File: config.mk
export PLATFORM = asap7
export DESIGN_NAME = lc3_int_ctrl
export DESIGN_NICKNAME = d
export VERILOG_FILES = /design/src/rtl/lc3_int_ctrl.sv
export SDC_FILE = /design/constraint.sdc
export NUM_CORES = 1
export LEC_CHECK = 0
export BUFFER_PORTS_ARGS = -buffer_cell BUFx4_ASAP7_75t_R
export CAP_MARGIN = 15
export CORE_ASPECT_RATIO = 0.75
export CORE_MARGIN = 0.75
export CORE_UTILIZATION = 56
export CORNER = TC
export DETAILED_ROUTE_END_ITERATION = 10
export PLACE_DENSITY_LB_ADDON = 0.1
export SYNTH_ARGS = -nofsm -noshare
export SYNTH_HDL_FRONTEND = slang
export SYNTH_SLANG_ARGS = --single-unit
File: constraint.sdc
# times in ps, capacitances in fF
create_clock -name clk -period 600 [get_ports clk]
set_input_delay 120 -clock clk [delete_from_list [all_inputs] [get_ports clk]]
set_output_delay 120 -clock clk [all_outputs]
set_load 1 [all_outputs]
File: src/rtl/lc3_int_ctrl.sv
// ---------------------------------------------------------------------------
// lc3_int_ctrl
//
// Programmable interrupt controller for the LC3 core. Rising edges on the
// device interrupt lines are latched into a pending register, the pending and
// enabled sources are arbitrated by a per-source 3-bit priority, and the
// winner is presented to the control FSM when its priority beats the current
// PSR priority. The FSM's acknowledge clears the winner's pending bit.
//
// Parameters:
//   N_SRC     number of interrupt sources (1..6)
//   VEC_BASE  vector of source 0; source i is presented as VEC_BASE+i (mod 256)
//
// Ports:
//   clk           system clock, all state updates on the rising edge
//   rst_n         asynchronous active-low reset
//   irq_req       device interrupt lines, rising-edge triggered
//   psr_priority  current PSR[10:8] from the CPU
//   int_ack       one-cycle pulse from the FSM when it takes the interrupt
//   cfg_we        configuration write strobe
//   cfg_addr      configuration register select
//                   0           enable mask (R/W)
//                   1           pending (read; write-1-to-clear)
//                   2..N_SRC+1  priority of source addr-2 in bits [2:0] (R/W)
//                   others      read as 0, writes ignored
//   cfg_wdata     configuration write data
//   cfg_rdata     configuration read data, registered (one cycle after addr)
//   INT           interrupt request to the FSM
//   INT_Priority  priority of the presented interrupt
//   int_vector    vector of the presented interrupt
//
// Build option:
//   LC3_INT_SYNC_EN  when defined, irq_req passes through a 2-flop
//                    synchronizer before edge detection (INT latency grows
//                    from 2 to 4 clocks). When undefined the lines must
//                    already be synchronous to clk.
// ---------------------------------------------------------------------------
module lc3_int_ctrl #(
    parameter int         N_SRC    = 4,
    parameter logic [7:0] VEC_BASE = 8'h80
) (
    input  logic             clk,
    input  logic             rst_n,
    input  logic [N_SRC-1:0] irq_req,
    input  logic [2:0]       psr_priority,
    input  logic             int_ack,
    input  logic             cfg_we,
    input  logic [2:0]       cfg_addr,
    input  logic [15:0]      cfg_wdata,
    output logic [15:0]      cfg_rdata,
    output logic             INT,
    output logic [2:0]       INT_Priority,
    output logic [7:0]       int_vector
);

    // Source indices fit in 3 bits for up to 6 sources.
    localparam int IDX_W = 3;

    typedef enum logic [1:0] {
        ST_IDLE,
        ST_REQ,
        ST_ACK
    } state_t;

    // Internal state
    logic [N_SRC-1:0] irqIn;
    logic [N_SRC-1:0] irqPrev_q;
    logic [N_SRC-1:0] irqEdge;
    logic [N_SRC-1:0] pending_q;
    logic [N_SRC-1:0] pending_d;
    logic [N_SRC-1:0] enable_q;
    logic [N_SRC-1:0] enable_d;
    logic [2:0]       prio_q [N_SRC];

    state_t           state_q;
    logic [IDX_W-1:0] winIdx_q;
    logic             int_q;
    logic [2:0]       intPrio_q;
    logic [7:0]       intVec_q;
    logic [15:0]      cfgRdata_q;
    logic [15:0]      cfgRdata_d;

    // Decoded control
    logic             wrEnable;
    logic             wrPending;
    logic [N_SRC-1:0] winMask;
    logic [N_SRC-1:0] ackClr;
    logic [N_SRC-1:0] w1cClr;
    logic [N_SRC-1:0] eligible;
    logic             anyElig;
    logic [IDX_W-1:0] arbIdx;
    logic [2:0]       arbPrio;
    logic             withdraw;

    // Only the low bits of the write data are ever stored.
    logic             unusedWdata;
    assign unusedWdata = ^cfg_wdata;

`ifdef LC3_INT_SYNC_EN
    // Two-flop synchronizer for asynchronous device lines. Resetting to 0
    // means a line already high at reset release still produces an edge.
    logic [N_SRC-1:0] sync1_q;
    logic [N_SRC-1:0] sync2_q;

    always_ff @(posedge clk or negedge rst_n) begin
        if (!rst_n) begin
            sync1_q <= '0;
            sync2_q <= '0;
        end else begin
            sync1_q <= irq_req;
            sync2_q <= sync1_q;
        end
    end

    assign irqIn = sync2_q;
`else
    assign irqIn = irq_req;
`endif

    // Edge history resets to 0 so that a line held high through reset
    // counts as a fresh rising edge on the first clock.
    always_ff @(posedge clk or negedge rst_n) begin
        if (!rst_n) begin
            irqPrev_q <= '0;
        end else begin
            irqPrev_q <= irqIn;
        end
    end

    assign irqEdge   = irqIn & ~irqPrev_q;
    assign wrEnable  = cfg_we && (cfg_addr == 3'd0);
    assign wrPending = cfg_we && (cfg_addr == 3'd1);

    // One-hot view of the frozen winner, used for clearing and withdrawal.
    always_comb begin
        winMask = '0;
        for (int i = 0; i < N_SRC; i++) begin
            winMask[i] = (winIdx_q == IDX_W'(i));
        end
    end

    // Clears only ever come from an ack in REQ or a W1C write. New edges are
    // OR-ed in afterwards so a set always beats a simultaneous clear.
    assign ackClr    = ((state_q == ST_REQ) && int_ack) ? winMask : '0;
    assign w1cClr    = wrPending ? cfg_wdata[N_SRC-1:0] : '0;
    assign pending_d = (pending_q & ~(ackClr | w1cClr)) | irqEdge;
    assign enable_d  = wrEnable ? cfg_wdata[N_SRC-1:0] : enable_q;

    always_ff @(posedge clk or negedge rst_n) begin
        if (!rst_n) begin
            pending_q <= '0;
            enable_q  <= '0;
        end else begin
            pending_q <= pending_d;
            enable_q  <= enable_d;
        end
    end

    // Priority registers. A write during REQ does not disturb the presented
    // interrupt because its priority was captured into intPrio_q.
    always_ff @(posedge clk or negedge rst_n) begin
        if (!rst_n) begin
            for (int i = 0; i < N_SRC; i++) begin
                prio_q[i] <= '0;
            end
        end else begin
            for (int i = 0; i < N_SRC; i++) begin
                if (cfg_we && (cfg_addr == 3'(i + 2))) begin
                    prio_q[i] <= cfg_wdata[2:0];
                end
            end
        end
    end

    // Eligibility: pending, enabled and strictly above the PSR priority,
    // so a source programmed with priority 0 can never interrupt.
    always_comb begin
        eligible = '0;
        for (int i = 0; i < N_SRC; i++) begin
            eligible[i] = pending_q[i] & enable_q[i] & (prio_q[i] > psr_priority);
        end
    end

    // Arbitration scans upward and only replaces the candidate on a strictly
    // higher priority, which gives ties to the lowest index.
    always_comb begin
        anyElig = 1'b0;
        arbIdx  = '0;
        arbPrio = '0;
        for (int i = 0; i < N_SRC; i++) begin
            if (eligible[i] && (!anyElig || (prio_q[i] > arbPrio))) begin
                anyElig = 1'b1;
                arbIdx  = IDX_W'(i);
                arbPrio = prio_q[i];
            end
        end
    end

    // The request is withdrawn when a config write removes the winner's
    // enable or pending bit. Looking at next-state values means a W1C that
    // coincides with a new edge on the winner does not withdraw it.
    assign withdraw = |(winMask & ~(enable_d & pending_d));

    // Request FSM with registered outputs. The winner is frozen in REQ; the
    // ACK state inserts the mandatory low cycle before re-arbitration in IDLE.
    always_ff @(posedge clk or negedge rst_n) begin
        if (!rst_n) begin
            state_q   <= ST_IDLE;
            winIdx_q  <= '0;
            int_q     <= 1'b0;
            intPrio_q <= '0;
            intVec_q  <= '0;
        end else begin
            unique case (state_q)
                ST_IDLE: begin
                    if (anyElig) begin
                        state_q   <= ST_REQ;
                        winIdx_q  <= arbIdx;
                        int_q     <= 1'b1;
                        intPrio_q <= arbPrio;
                        intVec_q  <= VEC_BASE + 8'(arbIdx);
                    end
                end
                ST_REQ: begin
                    if (int_ack) begin
                        state_q <= ST_ACK;
                        int_q   <= 1'b0;
                    end else if (withdraw) begin
                        state_q <= ST_IDLE;
                        int_q   <= 1'b0;
                    end
                end
                ST_ACK: begin
                    state_q <= ST_IDLE;
                    int_q   <= 1'b0;
                end
                default: begin
                    state_q <= ST_IDLE;
                    int_q   <= 1'b0;
                end
            endcase
        end
    end

    // Configuration read mux; unmapped addresses return 0.
    always_comb begin
        cfgRdata_d = '0;
        if (cfg_addr == 3'd0) begin
            cfgRdata_d[N_SRC-1:0] = enable_q;
        end else if (cfg_addr == 3'd1) begin
            cfgRdata_d[N_SRC-1:0] = pending_q;
        end
        for (int i = 0; i < N_SRC; i++) begin
            if (cfg_addr == 3'(i + 2)) begin
                cfgRdata_d[2:0] = prio_q[i];
            end
        end
    end

    // Read data is registered every cycle, so it trails the address by one.
    always_ff @(posedge clk or negedge rst_n) begin
        if (!rst_n) begin
            cfgRdata_q <= '0;
        end else begin
            cfgRdata_q <= cfgRdata_d;
        end
    end

    assign cfg_rdata    = cfgRdata_q;
    assign INT          = int_q;
    assign INT_Priority = intPrio_q;
    assign int_vector   = intVec_q;

endmodule
File: asap7_excerpts/config.mk
# Excerpt of asap7/config.mk
# A value set with ?= is a default, which the design's own settings replace.
export DONT_USE_CELLS          = *x1p*_ASAP7* *xp*_ASAP7*
export DONT_USE_CELLS          += SDF* ICG*
export IO_PLACER_H             ?= M4
export IO_PLACER_V             ?= M5
export PLACE_DENSITY ?= 0.60
export MIN_ROUTING_LAYER       ?= M2
export MIN_CLK_ROUTING_LAYER   ?= M4
export MAX_ROUTING_LAYER       ?= M7
File: asap7_excerpts/tech.lef
# Excerpt of asap7/lef/asap7_tech_1x_201209.lef
LAYER M2
  TYPE ROUTING ;
  DIRECTION HORIZONTAL ;
  WIDTH 0.018 ;
  PITCH 0.045 0.036 ;
END M2
LAYER M3
  TYPE ROUTING ;
  DIRECTION VERTICAL ;
  PITCH 0.036 ;
  WIDTH 0.018 ;
END M3
LAYER M4
  TYPE ROUTING ;
  DIRECTION HORIZONTAL ;
  PITCH 0.048 ;
  WIDTH 0.024 ;
END M4
LAYER M5
  TYPE ROUTING ;
  DIRECTION VERTICAL ;
  PITCH 0.048 ;
  WIDTH 0.024 ;
END M5
LAYER M6
  TYPE ROUTING ;
  DIRECTION HORIZONTAL ;
  PITCH 0.064 ;
  WIDTH 0.032 ;
END M6
LAYER M7
  TYPE ROUTING ;
  DIRECTION VERTICAL ;
  PITCH 0.064 ;
  WIDTH 0.032 ;
  TYPE ROUTING ;
  DIRECTION VERTICAL ;
END M7
# Excerpt of asap7/lef/asap7sc7p5t_28_R_1x_220121a.lef
SITE asap7sc7p5t
  CLASS CORE ;
  SIZE 0.054 BY 0.270 ;
END asap7sc7p5t
File: asap7_excerpts/setRC.tcl
# Excerpt of asap7/setRC.tcl
# Resistance in kohm and capacitance in fF, per um of wire. Final timing uses extracted values instead.
set_layer_rc -layer M2 -resistance 4.62311E-02 -capacitance 1.84542E-01
set_layer_rc -layer M3 -resistance 3.63251E-02 -capacitance 1.53955E-01
set_layer_rc -layer M4 -resistance 2.03083E-02 -capacitance 1.89434E-01
set_layer_rc -layer M5 -resistance 1.93005E-02 -capacitance 1.71593E-01
set_layer_rc -layer M6 -resistance 1.18619E-02 -capacitance 1.76146E-01
set_layer_rc -layer M7 -resistance 1.25311E-02 -capacitance 1.47030E-01
set_wire_rc -signal -resistance 3.23151E-02 -capacitance 1.73323E-01
set_wire_rc -clock -resistance 5.13971E-02 -capacitance 1.44549E-01
File: asap7_excerpts/cells.lib
/* Excerpt of the cell library that the flow read, with its values unchanged. Cells: for some kinds
   of gate, the type with the most instances after synthesis of run 1. It also covers part of the
   worst setup path after layout of run 1. Some of that path's arcs have their delay table, in full.
   Further tables are examples, with their first few index points only. All files have the units and
   conditions of the first. Other cells, attributes and tables are omitted. */
/* asap7/lib/NLDM/asap7sc7p5t_AO_RVT_TT_nldm_211120.lib.gz */
library (asap7sc7p5t_AO_RVT_TT_nldm_211120) {
  delay_model : table_lookup;
  capacitive_load_unit (1,ff);
  leakage_power_unit : "1pW";
  time_unit : "1ps";
  voltage_unit : "1V";
  nom_temperature : 25;
  nom_voltage : 0.7;
  operating_conditions (PVT_0P7V_25C) {
    process : 1;
    temperature : 25;
    voltage : 0.7;
  }
  cell (AO21x1_ASAP7_75t_R) {
    area : 0.08748;
    leakage_power () {
      value : 121.333;
    }
    pin (Y) {
      direction : output;
      function : "(A1 * A2) + (B)";
      max_capacitance : 46.08;
    }
    pin (A1) {
      direction : input;
      capacitance : 0.556025;
    }
    pin (A2) {
      direction : input;
      capacitance : 0.57002;
    }
    pin (B) {
      direction : input;
      capacitance : 0.570737;
    }
  }
}
/* asap7/lib/NLDM/asap7sc7p5t_INVBUF_RVT_TT_nldm_220122.lib.gz */
library (asap7sc7p5t_INVBUF_RVT_TT_nldm_211120) {
  cell (BUFx2_ASAP7_75t_R) {
    area : 0.0729;
    leakage_power () {
      value : 136.426;
    }
    pin (Y) {
      direction : output;
      function : "A";
      max_capacitance : 92.16;
    }
    pin (A) {
      direction : input;
      capacitance : 0.534279;
    }
  }
  cell (INVx1_ASAP7_75t_R) {
    area : 0.04374;
    leakage_power () {
      value : 51.1588;
    }
    pin (Y) {
      direction : output;
      function : "!A";
      max_capacitance : 46.08;
    }
    pin (A) {
      direction : input;
      capacitance : 0.619928;
    }
  }
}
/* asap7/lib/NLDM/asap7sc7p5t_SEQ_RVT_TT_nldm_220123.lib */
library (asap7sc7p5t_SEQ_RVT_TT_nldm_220123) {
  power_lut_template (passive_power_template_7x1) {
    variable_1 : input_transition_time;
  }
  cell (DFFASRHQNx1_ASAP7_75t_R) {
    area : 0.37908;
    leakage_power () {
      value : 288.555;
    }
    pin (QN) {
      direction : output;
      function : "IQN";
      max_capacitance : 46.08;
    }
    pin (CLK) {
      direction : input;
      capacitance : 0.462899;
      internal_power () {
        when : "(!D * !RESETN * !SETN * !QN)";
        rise_power (passive_power_template_7x1) {
          index_1 ("5, 10");
          values ( \
            "0.267014, 0.264108" \
          );
        }
      }
    }
    pin (D) {
      direction : input;
      capacitance : 0.561679;
    }
    pin (RESETN) {
      direction : input;
      capacitance : 0.73979;
    }
    pin (SETN) {
      direction : input;
      capacitance : 1.07945;
    }
    ff (IQN,IQNN) {
      clear : "!SETN";
      clocked_on : "CLK";
      next_state : "!D";
      preset : "!RESETN";
    }
  }
}
/* asap7/lib/NLDM/asap7sc7p5t_SIMPLE_RVT_TT_nldm_211120.lib.gz */
library (asap7sc7p5t_SIMPLE_RVT_TT_nldm_211120) {
  lu_table_template (delay_template_7x7_x1) {
    variable_1 : input_net_transition;
    variable_2 : total_output_net_capacitance;
  }
  cell (AND2x4_ASAP7_75t_R) {
    area : 0.1458;
    pin (Y) {
      direction : output;
      function : "(A * B)";
      max_capacitance : 184.32;
      timing () {
        related_pin : "A";
        timing_sense : positive_unate;
        timing_type : combinational;
        cell_fall (delay_template_7x7_x1) {
          index_1 ("5, 10, 20, 40, 80, 160, 320");
          index_2 ("2.88, 5.76, 11.52, 23.04, 46.08, 92.16, 184.32");
          values ( \
            "19.2919, 22.3736, 27.6542, 37.3684, 56.2823, 93.8755, 168.938", \
            "21.0385, 24.1266, 29.4089, 39.1253, 58.0468, 95.6436, 170.705", \
            "24.7494, 27.8549, 33.1097, 42.8362, 61.7515, 99.3478, 174.413", \
            "31.4456, 34.5488, 39.899, 49.642, 68.5522, 106.17, 181.228", \
            "40.9609, 44.3947, 49.9435, 59.8441, 78.7816, 116.308, 191.364", \
            "54.641, 58.378, 64.2611, 74.2872, 93.2623, 130.94, 205.854", \
            "73.4681, 77.7705, 84.2527, 94.7185, 113.777, 151.309, 226.454" \
          );
        }
      }
    }
    pin (A) {
      direction : input;
      capacitance : 1.02282;
    }
    pin (B) {
      direction : input;
      capacitance : 0.986417;
    }
  }
  cell (NAND2x1_ASAP7_75t_R) {
    area : 0.08748;
    leakage_power () {
      value : 91.2355;
    }
    pin (Y) {
      direction : output;
      function : "(!A) + (!B)";
      max_capacitance : 46.08;
    }
    pin (A) {
      direction : input;
      capacitance : 0.990183;
    }
    pin (B) {
      direction : input;
      capacitance : 0.990331;
    }
  }
  cell (OR3x2_ASAP7_75t_R) {
    area : 0.10206;
    pin (Y) {
      direction : output;
      function : "(A) + (B) + (C)";
      max_capacitance : 92.16;
      timing () {
        related_pin : "A";
        timing_sense : positive_unate;
        timing_type : combinational;
        cell_fall (delay_template_7x7_x1) {
          index_1 ("5, 10, 20, 40, 80, 160, 320");
          index_2 ("1.44, 2.88, 5.76, 11.52, 23.04, 46.08, 92.16");
          values ( \
            "32.7039, 36.8597, 43.4766, 54.4898, 74.2525, 112.086, 187.126", \
            "33.7631, 37.9103, 44.5326, 55.5677, 75.3461, 113.181, 188.191", \
            "36.3587, 40.5017, 47.1283, 58.1856, 77.9579, 115.821, 190.845", \
            "42.4764, 46.6006, 53.2146, 64.2504, 84.0302, 121.874, 196.896", \
            "52.5045, 56.7362, 63.5344, 74.794, 94.5942, 132.389, 207.349", \
            "66.9713, 71.4375, 78.422, 89.8172, 109.93, 147.933, 222.669", \
            "87.2224, 92.1889, 99.6189, 111.441, 131.646, 169.746, 245.161" \
          );
        }
      }
    }
    pin (A) {
      direction : input;
      capacitance : 0.59146;
    }
    pin (B) {
      direction : input;
      capacitance : 0.551112;
    }
    pin (C) {
      direction : input;
      capacitance : 0.58047;
    }
  }
}
Cells and area after synthesis of run 1, for the excerpt's cell types
Instances and area
  DFFASRHQNx1: number 36, area of all instances 13.647 um^2
  INVx1: number 28, area of all instances 1.225 um^2
  BUFx2: number 24, area of all instances 1.750 um^2
  AO21x1: number 23, area of all instances 2.012 um^2
  NAND2x1: number 20, area of all instances 1.750 um^2
  AND2x4: number 1, area of all instances 0.146 um^2
  OR3x2: number 1, area of all instances 0.102 um^2
  other types (32): number 138, area of all instances 15.484 um^2
  all cells: number 271, area of all instances 36.115 um^2

Cell delays on the worst setup path of the routed design of run 1
Extracted parasitics: loads include the wires, and delays are computed at the effective capacitance, not at the whole load.
Start of the path
  path kind: register -> register
  launch clock arrival: 53.4 ps
Arc by arc
  DFFASRHQNx1: arc CLK->QN, edge in and out rise->fall, input wire delay 0.0 ps, input transition 35.6 ps, fanout 7, load 6.52 fF, cell delay 92.5 ps, arrival at the output 145.9 ps
  OA22x2: arc B1->Y, edge in and out fall->fall, input wire delay 1.0 ps, input transition 63.6 ps, fanout 3, load 2.16 fF, cell delay 41.3 ps, arrival at the output 188.2 ps
  AO221x2: arc B2->Y, edge in and out fall->fall, input wire delay 0.2 ps, input transition 15.7 ps, fanout 3, load 2.84 fF, cell delay 40.8 ps, arrival at the output 229.2 ps
  OR3x2: arc A->Y, edge in and out fall->fall, input wire delay 0.2 ps, input transition 20.2 ps, fanout 5, load 3.88 fF, cell delay 42.6 ps, arrival at the output 272.1 ps
  AO221x1: arc B1->Y, edge in and out fall->fall, input wire delay 0.2 ps, input transition 23.7 ps, fanout 1, load 0.60 fF, cell delay 31.3 ps, arrival at the output 303.5 ps
  AO221x2: arc B2->Y, edge in and out fall->fall, input wire delay 0.0 ps, input transition 11.9 ps, fanout 4, load 3.95 fF, cell delay 42.3 ps, arrival at the output 345.9 ps
  AND2x4: arc A->Y, edge in and out fall->fall, input wire delay 0.4 ps, input transition 24.1 ps, fanout 3, load 2.98 fF, cell delay 26.1 ps, arrival at the output 372.4 ps
  OA33x2: arc A1->Y, edge in and out fall->fall, input wire delay 0.4 ps, input transition 10.4 ps, fanout 1, load 0.55 fF, cell delay 39.5 ps, arrival at the output 412.3 ps
  AO221x1: arc B2->Y, edge in and out fall->fall, input wire delay 0.0 ps, input transition 13.7 ps, fanout 3, load 2.64 fF, cell delay 38.2 ps, arrival at the output 450.5 ps
  AO21x2: arc A1->Y, edge in and out fall->fall, input wire delay 0.2 ps, input transition 25.7 ps, fanout 4, load 4.50 fF, cell delay 37.3 ps, arrival at the output 488.1 ps
  AOI221x1: arc A2->Y, edge in and out fall->rise, input wire delay 0.2 ps, input transition 22.5 ps, fanout 1, load 0.59 fF, cell delay 17.8 ps, arrival at the output 506.1 ps
At the end point
  arrival: 506.1 ps
  required time: 634.7 ps
  setup slack: 128.6 ps

==> key figures, run 1 <==
Setup path
  • Crit Path Max Fanout: 7
  • Crit-path cells: OA22x2 -> AO221x2 -> OR3x2 -> AO221x1 -> AO221x2 -> AND2x4 -> OA33x2 -> AO221x1 -> AO21x2 -> AOI221x1
  • Crit path buf inv count: 0
  • Slowest cell delay on critical path: 93 ps
  • Worst Setup SP: prio_q[10]
  • Setup crit start kind: flip-flop
  • Crit. End Element: flip-flop
  • Reg2reg start: prio_q[10]
  • Setup CP Type: reg2reg
  • Worst path required time: 635 ps
  • CP top delay family: compound AO/OA/AOI/OAI gates
  • CP arrival: 506 ps
  • Critical Path Slowest Stage Cell: DFFASRHQNx1

Yosys
  • Synth Cell Area: between 30 and 40 um2
  • Cell count after synthesis: between 200 and 300
  • Number of synthesized register bits: 36
  • Number of library cell types mapped by synthesis: 39
  • Post-Syn Area per Cell: 0.1333 um2
  • Ys Warns: 1
  • Sequential area share after synthesis: 37.79%

CTS
  • CTS Sinks: 36
  • Total CTS buffers: 5
  • Hold_buf cts: 0
  • Postcts setup bufs: 0
  • Clk Latency, worst-skew pair: 54 ps
  • CTS root buffer: BUFx2
  • CTS tree: done
  • H-tree depth: 2
  • Max clock buf depth: 2
  • Clock Pin Slew Worst Setup and Hold Paths: 36 ps
  • CTS resizes: 0

STA
  • Tmin final: 471.4 ps
  • Final slew viol count: 0
  • Fmax achieved: 2.121 GHz
  • Slew @ Worst Pin: between 90 and 100 ps
  • Setup ws final: 128.6 ps
  • Final setup skew: 5.186 ps
  • Relative slew slack: 70.51%
  • Final hold viol count: 0
  • Final setup fails: 0
  • RSZ-0062 raised after global routing: no
  • Setup TNS: 0 ps
  • Hold Slack: 55.21 ps
  • Crit share post-route: 78.56%

Floorplanning
  • Num ports: 58
  • DIE AREA: about 91 um2
  • Die Height: 8.454 um
  • Die Span X: 10.77 um
  • Core Box Area: 62.33 um2
  • Row count: 25
  • Starting density of the core: 57.94%

Min path
  • Min-delay src: int_vector[7]
  • Worst hold path class: reg2reg

Routing
  • Remaining DRCs: 0
  • Post-route ant nets: 0
  • WL/cell: approximately 1.8 um
  • Via/cell ratio: 6.816
  • Drt total wl: 672 um
  • Drt first pass iters: 3
  • Via count: 2597
  • 1st-iter DRT viols: 81

Pwr
  • Sw frac: just over 40%
  • Total internal power: 0.0001981 W
  • Pwr Density: 8022 nW/um2
  • Psw: 0.0001336 W
  • Static leakage: between 20 and 30 nW
  • Clock power frac: about 15%
  • Worst IR Drop VDD: 0.002487 V
  • Combinational share of power: 51.1%
  • Sequential share of power: 34.1%

Finish
  • Final Cell Area: 41.35 um2
  • Ant. Diodes: 0
  • FF/Latch Area: about 14 um2
  • Multi-input logic area: between 15 and 20 um2
  • Fin util: 66.34%
  • Final nets: 360
  • Share of cells above drive strength 1: 28.40%
  • FILL cells: roughly 350
  • Syn-to-layout area delta: 14.49%

GRT
  • GRT Util Overall: 9.682%
  • Largest net degree at the start of global routing: 37
  • Gr ovfl total: 0
  • Vias in the first global route: about 2400
  • First-pass GRT wire length: 1.097 mm

Placed design
  • PortBufs: 28
  • DPL Wire Length: ~530 um
  • Placed inst area: 40.47 um2
  • Routability cong.: 0.5324
  • Pre-CTS setup slack: 73.10 ps

Outcome
  • Status: complete, no violations

Run
  • Max Cap Viol: 0
==> worst register-to-register path, stage by stage (launching register included) <==
cell and delay, ps:
DFFASRHQNx1 93, OA22x2 42, AO221x2 41, OR3x2 43
AO221x1 31, AO221x2 42, AND2x4 27, OA33x2 40
AO221x1 38, AO21x2 38, AOI221x1 18
==> power by group through the flow <==
stage	Sequential [W]	Clock, W	Combinational [W]
after global routing	0.000115	0.0000518	0.000180
after CTS	0.000113	0.0000495	0.000170
after floorplan	0.000108	0	0.000146
final	0.000113	0.0000492	0.000169
after detailed placement	0.000115	0	0.000170
after global placement	0.000115	0	0.000168
==> cell type report <==
cell class / count / share of cell area (%)
clock buffers: 7 / 1.869
clock inverters: 1 / 0.2468
inverters: 28 / 2.962
multi-input cells: 178 / 45.87
flip-flops and latches: 36 / 33.00
well taps: 50 / 3.526
tie cells: 53 / 5.606
repair buffers: 28 / 6.911
==> synth_stat cells <==
master        n  area share [%]
NOR3x1        1            0.44
AND2x2       15             3.6
BUFx6f        3             1.2
AOI211x1      3             1.5
OAI22x1       3             1.2
INVx1        28             3.4
OR3x2         1            0.28
AO221x2       2            0.89
TIELOx1       1            0.12
OA33x2        1            0.40
AND2x4        1            0.40
NAND2x1      20             4.8
OA211x2       3            0.97
OR2x2         7             1.7
BUFx2        24             4.8
AOI22x1       2            0.81
TIEHIx1       1            0.12
AOI21x1       1            0.32
OR3x1        14             3.4
AO211x2       2             1.3
OA21x2       16             4.5
NAND3x1       1            0.44
OAI21x1       6             1.9
AO22x1        3             1.1
OA31x2        3             1.8
AO21x2        1            0.28
OA221x2       1            0.65
DFFASRHQNx1  36              38
AO21x1       23             5.6
NOR2x1       15             3.6
OR4x1         4             1.1
AOI221x1      3             1.7
MAJx2         4             1.5
OA22x2        1            0.40
AND4x1        3            0.85
OR5x1         1            0.32
AO221x1       2            0.81
AND3x1       12             2.9
AO32x1        3            0.97
==> placed cells by master, fill, tap and decap left out, types with 15 or more instances in the layout <==
cell type | synthesis | layout
NAND2x1 | 20 | 20
AND2x2 | 15 | 15
INVx1 | 28 | 28
DFFASRHQNx1 | 36 | 36
BUFx4 | 0 | 28
AO21x1 | 23 | 23
OA21x2 | 16 | 16
TIELOx1 | 1 | 17
NOR2x1 | 15 | 15
TIEHIx1 | 1 | 36
==> metrics by stage <==
stage | power, W | instances
finish | 0.0003317 | 381
global route | 0.0003461 | 381
CTS | 0.0003319 | 381
detailed placement | 0.0002844 | 373
global placement | 0.0002825 | 373
floorplan | 0.0002548 | 322
==> final timing paths <==
path                                    to  slack [ps]  depth (start not counted)
setup / recovery           INT_Priority[1]         129                         10
hold / removal               int_vector[7]          55                          1
setup reg to reg           INT_Priority[1]         129                         10
hold reg to reg              int_vector[7]          55                          1
max in group asynchronous  INT_Priority[0]         494                          1
min in group asynchronous     irqPrev_q[2]          71                          1
==> cell families (layout without fill, tap and decap cells) <==
| kind of cell | Yosys count | in the layout | share of synthesized area [%] |
|---|---|---|---|
| simple gates | 95 | 95 | 23.98 |
| compound gates | 79 | 79 | 27.09 |
| buf+inv | 55 | 64 | 9.447 |
| flops | 36 | 36 | 37.79 |
| fa+ha+maj | 4 | 4 | 1.453 |
| other cells | 2 | 53 | 0.2422 |
==> state kept, by name, summed over array words and instances, names as in the netlist <==
register      count
INT               1
INT_Priority      3
cfg_rdata         4
enable_q          4
int_vector        3
irqPrev_q         4
pending_q         4
prio_q           12
state_q           1
==> routing by layer <==
metal	share of wire (%)	vias up	global-route usage, %	wire length (um)
M7	0	-	0	0
M6	0	0	0	0
M5	3.1	0	2.682	21
M4	9.7	30	2.330	65
M3	46	158	17.96	312
M2	40	1415	24.52	272
M1	-	994	-	-
Note: power is estimated with default switching activity, not from simulation.
==> run 2, diff against run 1 <==
--- a/config.mk
+++ b/config.mk
@@ -5,11 +5,12 @@
 export SDC_FILE = /design/constraint.sdc
 export NUM_CORES = 1
 export LEC_CHECK = 0
+export ABC_AREA = 1
 export BUFFER_PORTS_ARGS = -buffer_cell BUFx4_ASAP7_75t_R
 export CAP_MARGIN = 15
 export CORE_ASPECT_RATIO = 0.75
 export CORE_MARGIN = 0.75
-export CORE_UTILIZATION = 56
+export CORE_UTILIZATION = 51
 export CORNER = TC
 export DETAILED_ROUTE_END_ITERATION = 10
 export PLACE_DENSITY_LB_ADDON = 0.1
==> constraint.sdc (replaced) <==
# times in ps, capacitances in fF
create_clock -name clk -period 390 [get_ports clk]
set_input_delay 78 -clock clk [delete_from_list [all_inputs] [get_ports clk]]
set_output_delay 78 -clock clk [all_outputs]
set_load 1 [all_outputs]
==> run 2 against run 1 <==
The run now ends with negative setup slack unresolved. Final area rose by 9.9%. Power is 27% higher. Core utilization down 0.10 points. Cell count rose by 18%. Synthesized cell count grew 11%. Combinational power rose by 27%. Clock power up 30%. Non-clock buffer count increased by 37. Clock-buffer cell count decreased by 1. Largest cell class unchanged.
==> key figures, run 2 <==
STA
  • Crit share post-route: 121.8% (+43 points)
  • Final slew viol count: 0 (unchanged)
  • Final hold viol count: 0 (unchanged)
  • Relative slew slack: 72.62% (+2.1 points)
  • Slew @ Worst Pin: 87.63 ps (-6.738 ps)
  • Fmax achieved: 2.106 GHz (-0.74%)
  • Setup ws final: -84.90 ps (-213.5 ps)
  • Final setup fails: 5 (+5)
  • RSZ-0062 raised after global routing: yes
  • Tmin final: 474.9 ps (+3.527 ps)
  • Final setup skew: 5.424 ps (+0.2375 ps)

Routing
  • Drt first pass iters: 2 (-1)
  • Remaining DRCs: 0 (unchanged)
  • Drt total wl: 708 um (+5.4%)
  • Post-route ant nets: 0 (unchanged)
  • Via count: 2802 (+7.9%)
  • Via/cell ratio: 6.213 (-8.9%)
  • WL/cell: 1.570 um (-11%)
  • 1st-iter DRT viols: 61 (-25%)

Finish
  • Syn-to-layout area delta: 24.08%
  • Most frequent cells in the layout: INVx1, DFFASRHQNx1, TIEHIx1
  • Fin util: 66.23% (-0.10 points)
  • Commonest non-fill, non-tap cell in the layout: INVx1
  • Final Cell Area: 45.45 um2 (+9.9%)
  • Reg with most FFs: prio_q
  • Share of cells above drive strength 1: 24.31% (-4.1 points)
  • Max reg flops: 12 (unchanged)
  • Final nets: 428 (+19%)
  • Ant. Diodes: 0 (unchanged)

Yosys
  • Sequential area share after synthesis: 37.26% (-0.53 points)
  • Count leader, synth: INVx1
  • Ys Warns: 1 (unchanged)
  • Post-Syn Area per Cell: 0.1221 um2 (-8.4%)
  • Async S/R FF share, synth: 100.0% (unchanged)
  • Number of library cell types mapped by synthesis: 28 (-28%)
  • Synth Cell Area: 36.63 um2 (+1.4%)
  • Top-area cell type share of the netlist area: 37.26% (-0.53 points)
  • Cell count after synthesis: 300 (+11%)
  • Top cells by area, synth: DFFASRHQNx1, INVx1, NOR2x1, NAND2x1, AO21x1
  • Synth top cells by count: INVx1, DFFASRHQNx1, NOR2x1
  • Cell taking the most area after synthesis: DFFASRHQNx1
  • Synth Flop Type: DFFASRHQNx1
  • Number of synthesized register bits: 36 (unchanged)

Setup path
  • Crit Path Max Fanout: 8 (+1)
  • Setup crit start kind: flip-flop
  • Crit. End Element: flip-flop
  • Setup CP Type: reg2reg
  • CP arrival: 511 ps (+5 ps)
  • Worst path required time: 427 ps (-208 ps)

GRT
  • Largest net degree at the start of global routing: 37 (unchanged)
  • Gr ovfl total: 0 (unchanged)
  • GRT Util Overall: 9.377% (-0.31 points)
  • Vias in the first global route: 2610 (+9.8%)
  • First-pass GRT wire length: 1.179 mm (+7.5%)

CTS
  • Total CTS buffers: 5 (unchanged)
  • Hold_buf cts: 0 (unchanged)
  • Max clock buf depth: 2 (unchanged)
  • CTS root buffer: BUFx2
  • Clock Pin Slew Worst Setup and Hold Paths: 39 ps (+4 ps)
  • CTS Sinks: 36 (unchanged)
  • Clk Latency, worst-skew pair: 55 ps (about the same)
  • H-tree depth: 2 (unchanged)
  • CTS tree: done

Floorplanning
  • Num ports: 58 (unchanged)
  • Die Span X: 11.29 um (+4.8%)
  • Row count: 26 (+4.0%)
  • Core Box Area: 68.61 um2 (+10%)
  • DIE AREA: 99.75 um2 (+9.5%)
  • Die Height: 8.839 um (+4.6%)
  • Starting density of the core: 53.38% (-4.6 points)

Min path
  • Worst hold path class: in2reg

Placed design
  • Placed inst area: 44.29 um2 (+9.4%)
  • DPL Wire Length: 574.3 um (+8.5%)
  • Routability cong.: 0.5717 (+7.4%)
  • PortBufs: 28 (unchanged)

Pwr
  • Psw: 0.0001712 W (+28%)
  • Total internal power: 0.0002493 W (+26%)
  • Sw frac: 40.70% (+0.43 points)
  • Sequential share of power: 34.0% (about the same)
  • Clock power frac: 15.2% (+0.4 points)
  • Post-layout power: 0.0004205 W (+27%)
  • Static leakage: 33.81 nW (+28%)
  • Pwr Density: 9252 nW/um2 (+15%)
  • Combinational share of power: 50.8% (-0.3 points)
  • Worst IR Drop VDD: 0.002481 V (-0.26%)

Outcome
  • Failing checks: negative setup slack
  • Status: finished, violations left

Run
  • Max Cap Viol: 0 (unchanged)
==> run 2: worst paths after layout <==
check                         startpoint         endpoint  slack (ps)  cells after the start
min                           irq_req[2]     irqPrev_q[2]          25                      1
max in group asynchronous          rst_n  INT_Priority[0]         328                      1
max                           prio_q[10]  INT_Priority[0]         -85                     19
min in group asynchronous          rst_n     irqPrev_q[1]          31                      1
min reg2reg                int_vector[7]    int_vector[7]          53                      1
max reg2reg                   prio_q[10]  INT_Priority[0]         -85                     19
==> run 2: routing by layer <==
metal / vias up / global-route usage [%] / routed length [um]
M7: - / 0 / 0
M6: 0 / 0 / 0
M5: 0 / 2.500 / 25
M4: 28 / 2.309 / 68
M3: 168 / 17.74 / 333
M2: 1504 / 23.25 / 282
M1: 1102 / - / -
==> run 2: logic make-up after synthesis <==
family                 count (synthesis)  synth area share, %
and+or+nand+nor                       93                24.32
DFF                                   36                37.26
AOI/OAI and AO/OA                     84                25.68
other                                  2               0.2389
buffers and inverters                 85                12.50
==> run 2: worst max-delay path: stages, from the launching register on <==
cell	delay, ps
DFFASRHQNx1	77
NOR2x1	19
NOR2x1	13
AOI21x1	35
AOI21x1	19
NAND2x1	18
AOI21x1	14
BUFx6f	23
AOI21x1	20
NOR2x1	19
INVx1	17
OAI21x1	14
OAI21x1	31
NAND3x1	19
AOI21x1	16
NOR2x1	16
NAND2x1	14
AOI21x1	26
AND2x2	32
OAI21x1	12
==> run 2: per-stage QoR <==
stage / setup WS [ps] / hold slack [ps] / std cells / setup TNS (ps)
detailed placement: -123.1 / 55.90 / 439 / -598.9
floorplan: -87.08 / 53.90 / 351 / -426.4
CTS: -93.83 / 24.39 / 449 / -455.0
finish: -84.90 / 24.66 / 451 / -405.4
global route: -109.4 / 21.76 / 451 / -527.0
global placement: -114.1 / 55.65 / 439 / -559.3
==> run 2: repair_timing <==
action                                  CTS  global route
pin swaps                                18            10
gates resized for setup                   1             1
setup buffers                             2             2
endpoints found under the setup margin    5             5
==> run 2: final cells by class <==
cell class	count	area, um2
fill	394	23.17
multi-input combinational	177	18.31
sequential	36	13.65
timing repair buffer	65	6.269
inverter	60	2.668
tie	53	2.318
tap	52	1.516
clock buffer	6	0.5395
clock inverter	2	0.1750
==> run 2: power by group through the flow <==
stage	Sequential, W	Clock, W	Combinational [W]
6_report	0.000143	0.0000640	0.000214
5_1_grt	0.000145	0.0000681	0.000226
4_1_cts	0.000142	0.0000657	0.000212
3_5_place_dp	0.000146	0	0.000210
3_3_place_gp	0.000145	0	0.000208
2_1_floorplan	0.000142	0	0.000155
==> run 3, diff against run 2 <==
--- a/config.mk
+++ b/config.mk
@@ -8,12 +8,13 @@
 export ABC_AREA = 1
 export BUFFER_PORTS_ARGS = -buffer_cell BUFx4_ASAP7_75t_R
 export CAP_MARGIN = 15
-export CORE_ASPECT_RATIO = 0.75
+export CORE_ASPECT_RATIO = 0.9
 export CORE_MARGIN = 0.75
 export CORE_UTILIZATION = 51
 export CORNER = TC
 export DETAILED_ROUTE_END_ITERATION = 10
 export PLACE_DENSITY_LB_ADDON = 0.1
+export RECOVER_POWER = 100
 export SYNTH_ARGS = -nofsm -noshare
 export SYNTH_HDL_FRONTEND = slang
 export SYNTH_SLANG_ARGS = --single-unit
==> run 3 against run 2 <==
The flow still finishes with violations (negative setup slack). Non-clock buffer count shrank 2. Sequential share of layout area up 0.16 points. Via count is 0.39% lower. Global-route usage fell by 0.50 points. Combinational power decreased by 3%. Core utilization down 1.4 points. Critical endpoint is now INT_Priority[2].
==> key figures, run 3 (same netlist as run 2, synthesis figures left out) <==
Finish
  • Final nets: 426 (-0.47%)
  • Most frequent cells in the layout: INVx1, DFFASRHQNx1, TIEHIx1
  • Syn-to-layout area delta: 23.41%
  • Max reg flops: 12 (unchanged)
  • Commonest non-fill, non-tap cell in the layout: INVx1
  • Share of cells above drive strength 1: 23.43% (-0.89 points)
  • Ant. Diodes: 0 (unchanged)
  • Non-Filler Instances: 455 (+0.89%)
  • Reg with most FFs: prio_q
  • Fin util: 64.79% (-1.4 points)

Setup path
  • CP arrival: 526 ps (+14 ps)
  • Crit Path Max Fanout: 8 (unchanged)
  • Setup CP Type: reg2reg
  • Most used cell, CP: AOI21x1
  • Crit-path cells: NOR2x1 -> NOR2x1 -> AOI21x1 -> NAND3x1 -> NAND2x1 -> AOI21x1 -> BUFx3 -> NAND3x1 -> NAND2x2 -> AOI21x1 -> AOI21x1 -> NOR3x1 -> OAI21x1 -> NAND2x1 -> NAND2x1 -> AOI21x1 -> AND2x2 -> OAI21x1
  • Crit. End Element: flip-flop
  • Critical Path Slowest Stage Cell: DFFASRHQNx1
  • R2r worst-path depth: 18 (-1)
  • Setup crit start kind: flip-flop
  • Worst path required time: 425 ps (about the same)
  • Slowest cell delay on critical path: 75 ps (-2 ps)

Floorplanning
  • Num ports: 58 (unchanged)
  • Starting density of the core: 52.50% (-0.88 points)
  • Core Box Area: 69.77 um2 (+1.7%)
  • DIE AREA: 99.51 um2 (-0.24%)
  • Die Span X: 10.43 um (-7.6%)
  • Die Height: 9.539 um (+7.9%)
  • Row count: 29 (+12%)

CTS
  • Total CTS buffers: 5 (unchanged)
  • Clock Pin Slew Worst Setup and Hold Paths: 36 ps (-3 ps)
  • Max clock buf depth: 2 (unchanged)
  • CTS Sinks: 36 (unchanged)
  • Clk Latency, worst-skew pair: 53 ps (about the same)
  • CTS tree: done
  • CTS resizes: 0 (-1)
  • CTS root buffer: BUFx2
  • H-tree depth: 2 (unchanged)

Outcome
  • Status: finished, violations left
  • Failing checks: negative setup slack

Pwr
  • Total internal power: 0.0002462 W (-1.2%)
  • Combinational share of power: 50.1% (-0.7 points)
  • Clock power frac: 15.3% (about the same)
  • Pwr Density: 9168 nW/um2 (-0.92%)
  • Psw: 0.0001681 W (-1.8%)
  • Static leakage: 33.00 nW (-2.4%)
  • Worst IR Drop VDD: 0.002479 V (about the same)
  • Sequential share of power: 34.6% (+0.6 points)
  • Sw frac: 40.57% (-0.14 points)

Routing
  • Remaining DRCs: 0 (unchanged)
  • Post-route ant nets: 0 (unchanged)
  • Drt total wl: 702 um (-0.85%)
  • Via/cell ratio: 6.134 (-1.3%)
  • WL/cell: 1.543 um (-1.7%)
  • Drt first pass iters: 4 (+2)
  • 1st-iter DRT viols: 43 (-30%)
  • Via count: 2791 (-0.39%)

GRT
  • Vias in the first global route: 2567 (-1.6%)
  • Gr ovfl total: 0 (unchanged)
  • Largest net degree at the start of global routing: 37 (unchanged)
  • GRT Util Overall: 8.877% (-0.50 points)
  • First-pass GRT wire length: 1.123 mm (-4.7%)

Placed design
  • Routability cong.: 0.5697 (-0.35%)
  • PortBufs: 28 (unchanged)
  • DPL Wire Length: 569.5 um (-0.84%)
  • DP Cell Count: 443 (+0.91%)

STA
  • Final setup fails: 5 (unchanged)
  • Relative slew slack: 51.20% (-21 points)
  • Crit share post-route: 125.7% (+4.0 points)
  • Hold Slack: 26.63 ps (+1.963 ps)
  • RSZ-0062 raised after global routing: yes
  • Final setup skew: 5.565 ps (+0.1411 ps)
  • Fmax achieved: 2.040 GHz (-3.1%)
  • Final slew viol count: 0 (unchanged)
  • Setup ws final: -100.3 ps (-15.41 ps)
  • Final hold viol count: 0 (unchanged)
  • Slew @ Worst Pin: 156.1 ps (+68.52 ps)
  • Tmin final: 490.3 ps (+15.41 ps)

Run
  • Max Cap Viol: 0 (unchanged)

Min path
  • Hold depth: 1 (unchanged)
  • Worst hold path class: in2reg
==> run 3: changes by cell type in the layout (fill, tap and decap cells not counted) <==
cell / change
BUFx2: +6
BUFx3: -4
BUFx6f: -2
INVx4: -1
INVx1: +2
INVx2: -2
BUFx4: -1
==> run 3: stage by stage <==
stage	setup WS (ps)	TNS, ps	cell area [um2]	total power [W]
after floorplan	-87.08	-426.4	38.86	0.0002966
after global placement	-116.9	-575.9	44.24	0.0003512
after detailed placement	-127.2	-621.5	44.24	0.0003529
after CTS	-102.0	-503.5	45.20	0.0004162
after global routing	-119.2	-588.4	45.20	0.0004306
final	-100.3	-491.6	45.20	0.0004144
==> run 3: power groups by stage <==
stage               registers, W  logic (W)  clock network [W]
floorplan               0.000142   0.000155                  0
global route            0.000144   0.000218          0.0000681
detailed placement      0.000146   0.000207                  0
finish                  0.000143   0.000208          0.0000634
global placement        0.000146   0.000205                  0
CTS                     0.000143   0.000209          0.0000645
==> run 3: layout make-up <==
type | count | area [um2]
clock buffers | 7 | 0.6124
clock inverters | 1 | 0.08748
fillers | 415 | 24.57
inverters | 60 | 2.639
multi-input cells | 177 | 18.31
flip-flops and latches | 36 | 13.65
well taps | 58 | 1.691
tie cells | 53 | 2.318
repair buffers | 63 | 5.890
==> run 3: routing by layer <==
| metal | GRT usage [%] | share of wire (%) | routed length, um | up-vias |
|---|---|---|---|---|
| M7 | 0 | 0 | 0 | - |
| M6 | 0 | 0 | 0 | 0 |
| M5 | 2.271 | 2.4 | 17 | 0 |
| M4 | 2.953 | 11 | 74 | 21 |
| M3 | 18.94 | 50 | 353 | 160 |
| M2 | 18.88 | 37 | 257 | 1512 |
| M1 | - | - | - | 1098 |
==> run 3: what timing repair did <==
action                                  CTS  global route
hold buffers                              0             0
setup buffers                             3             1
endpoints found under the setup margin    5             5
pin swaps                                15             7
==> run 3: worst paths after layout <==
path / end / startpoint / slack, ps
worst max-delay path: INT_Priority[2] / prio_q[11] / -100
worst min-delay path: irqPrev_q[1] / irq_req[1] / 27
worst max register to register: INT_Priority[2] / prio_q[11] / -100
worst min register to register: int_vector[7] / int_vector[7] / 55
max in group asynchronous: cfg_rdata[0] / rst_n / 306
min in group asynchronous: pending_q[1] / rst_n / 47
==> run 3: worst max-delay path, delay by kind of cell, from the launching register on <==
family | cells | cell delay [ps]
simple gates | 10 | 191
flops | 1 | 75
compound gates | 7 | 168
buf+inv | 1 | 33
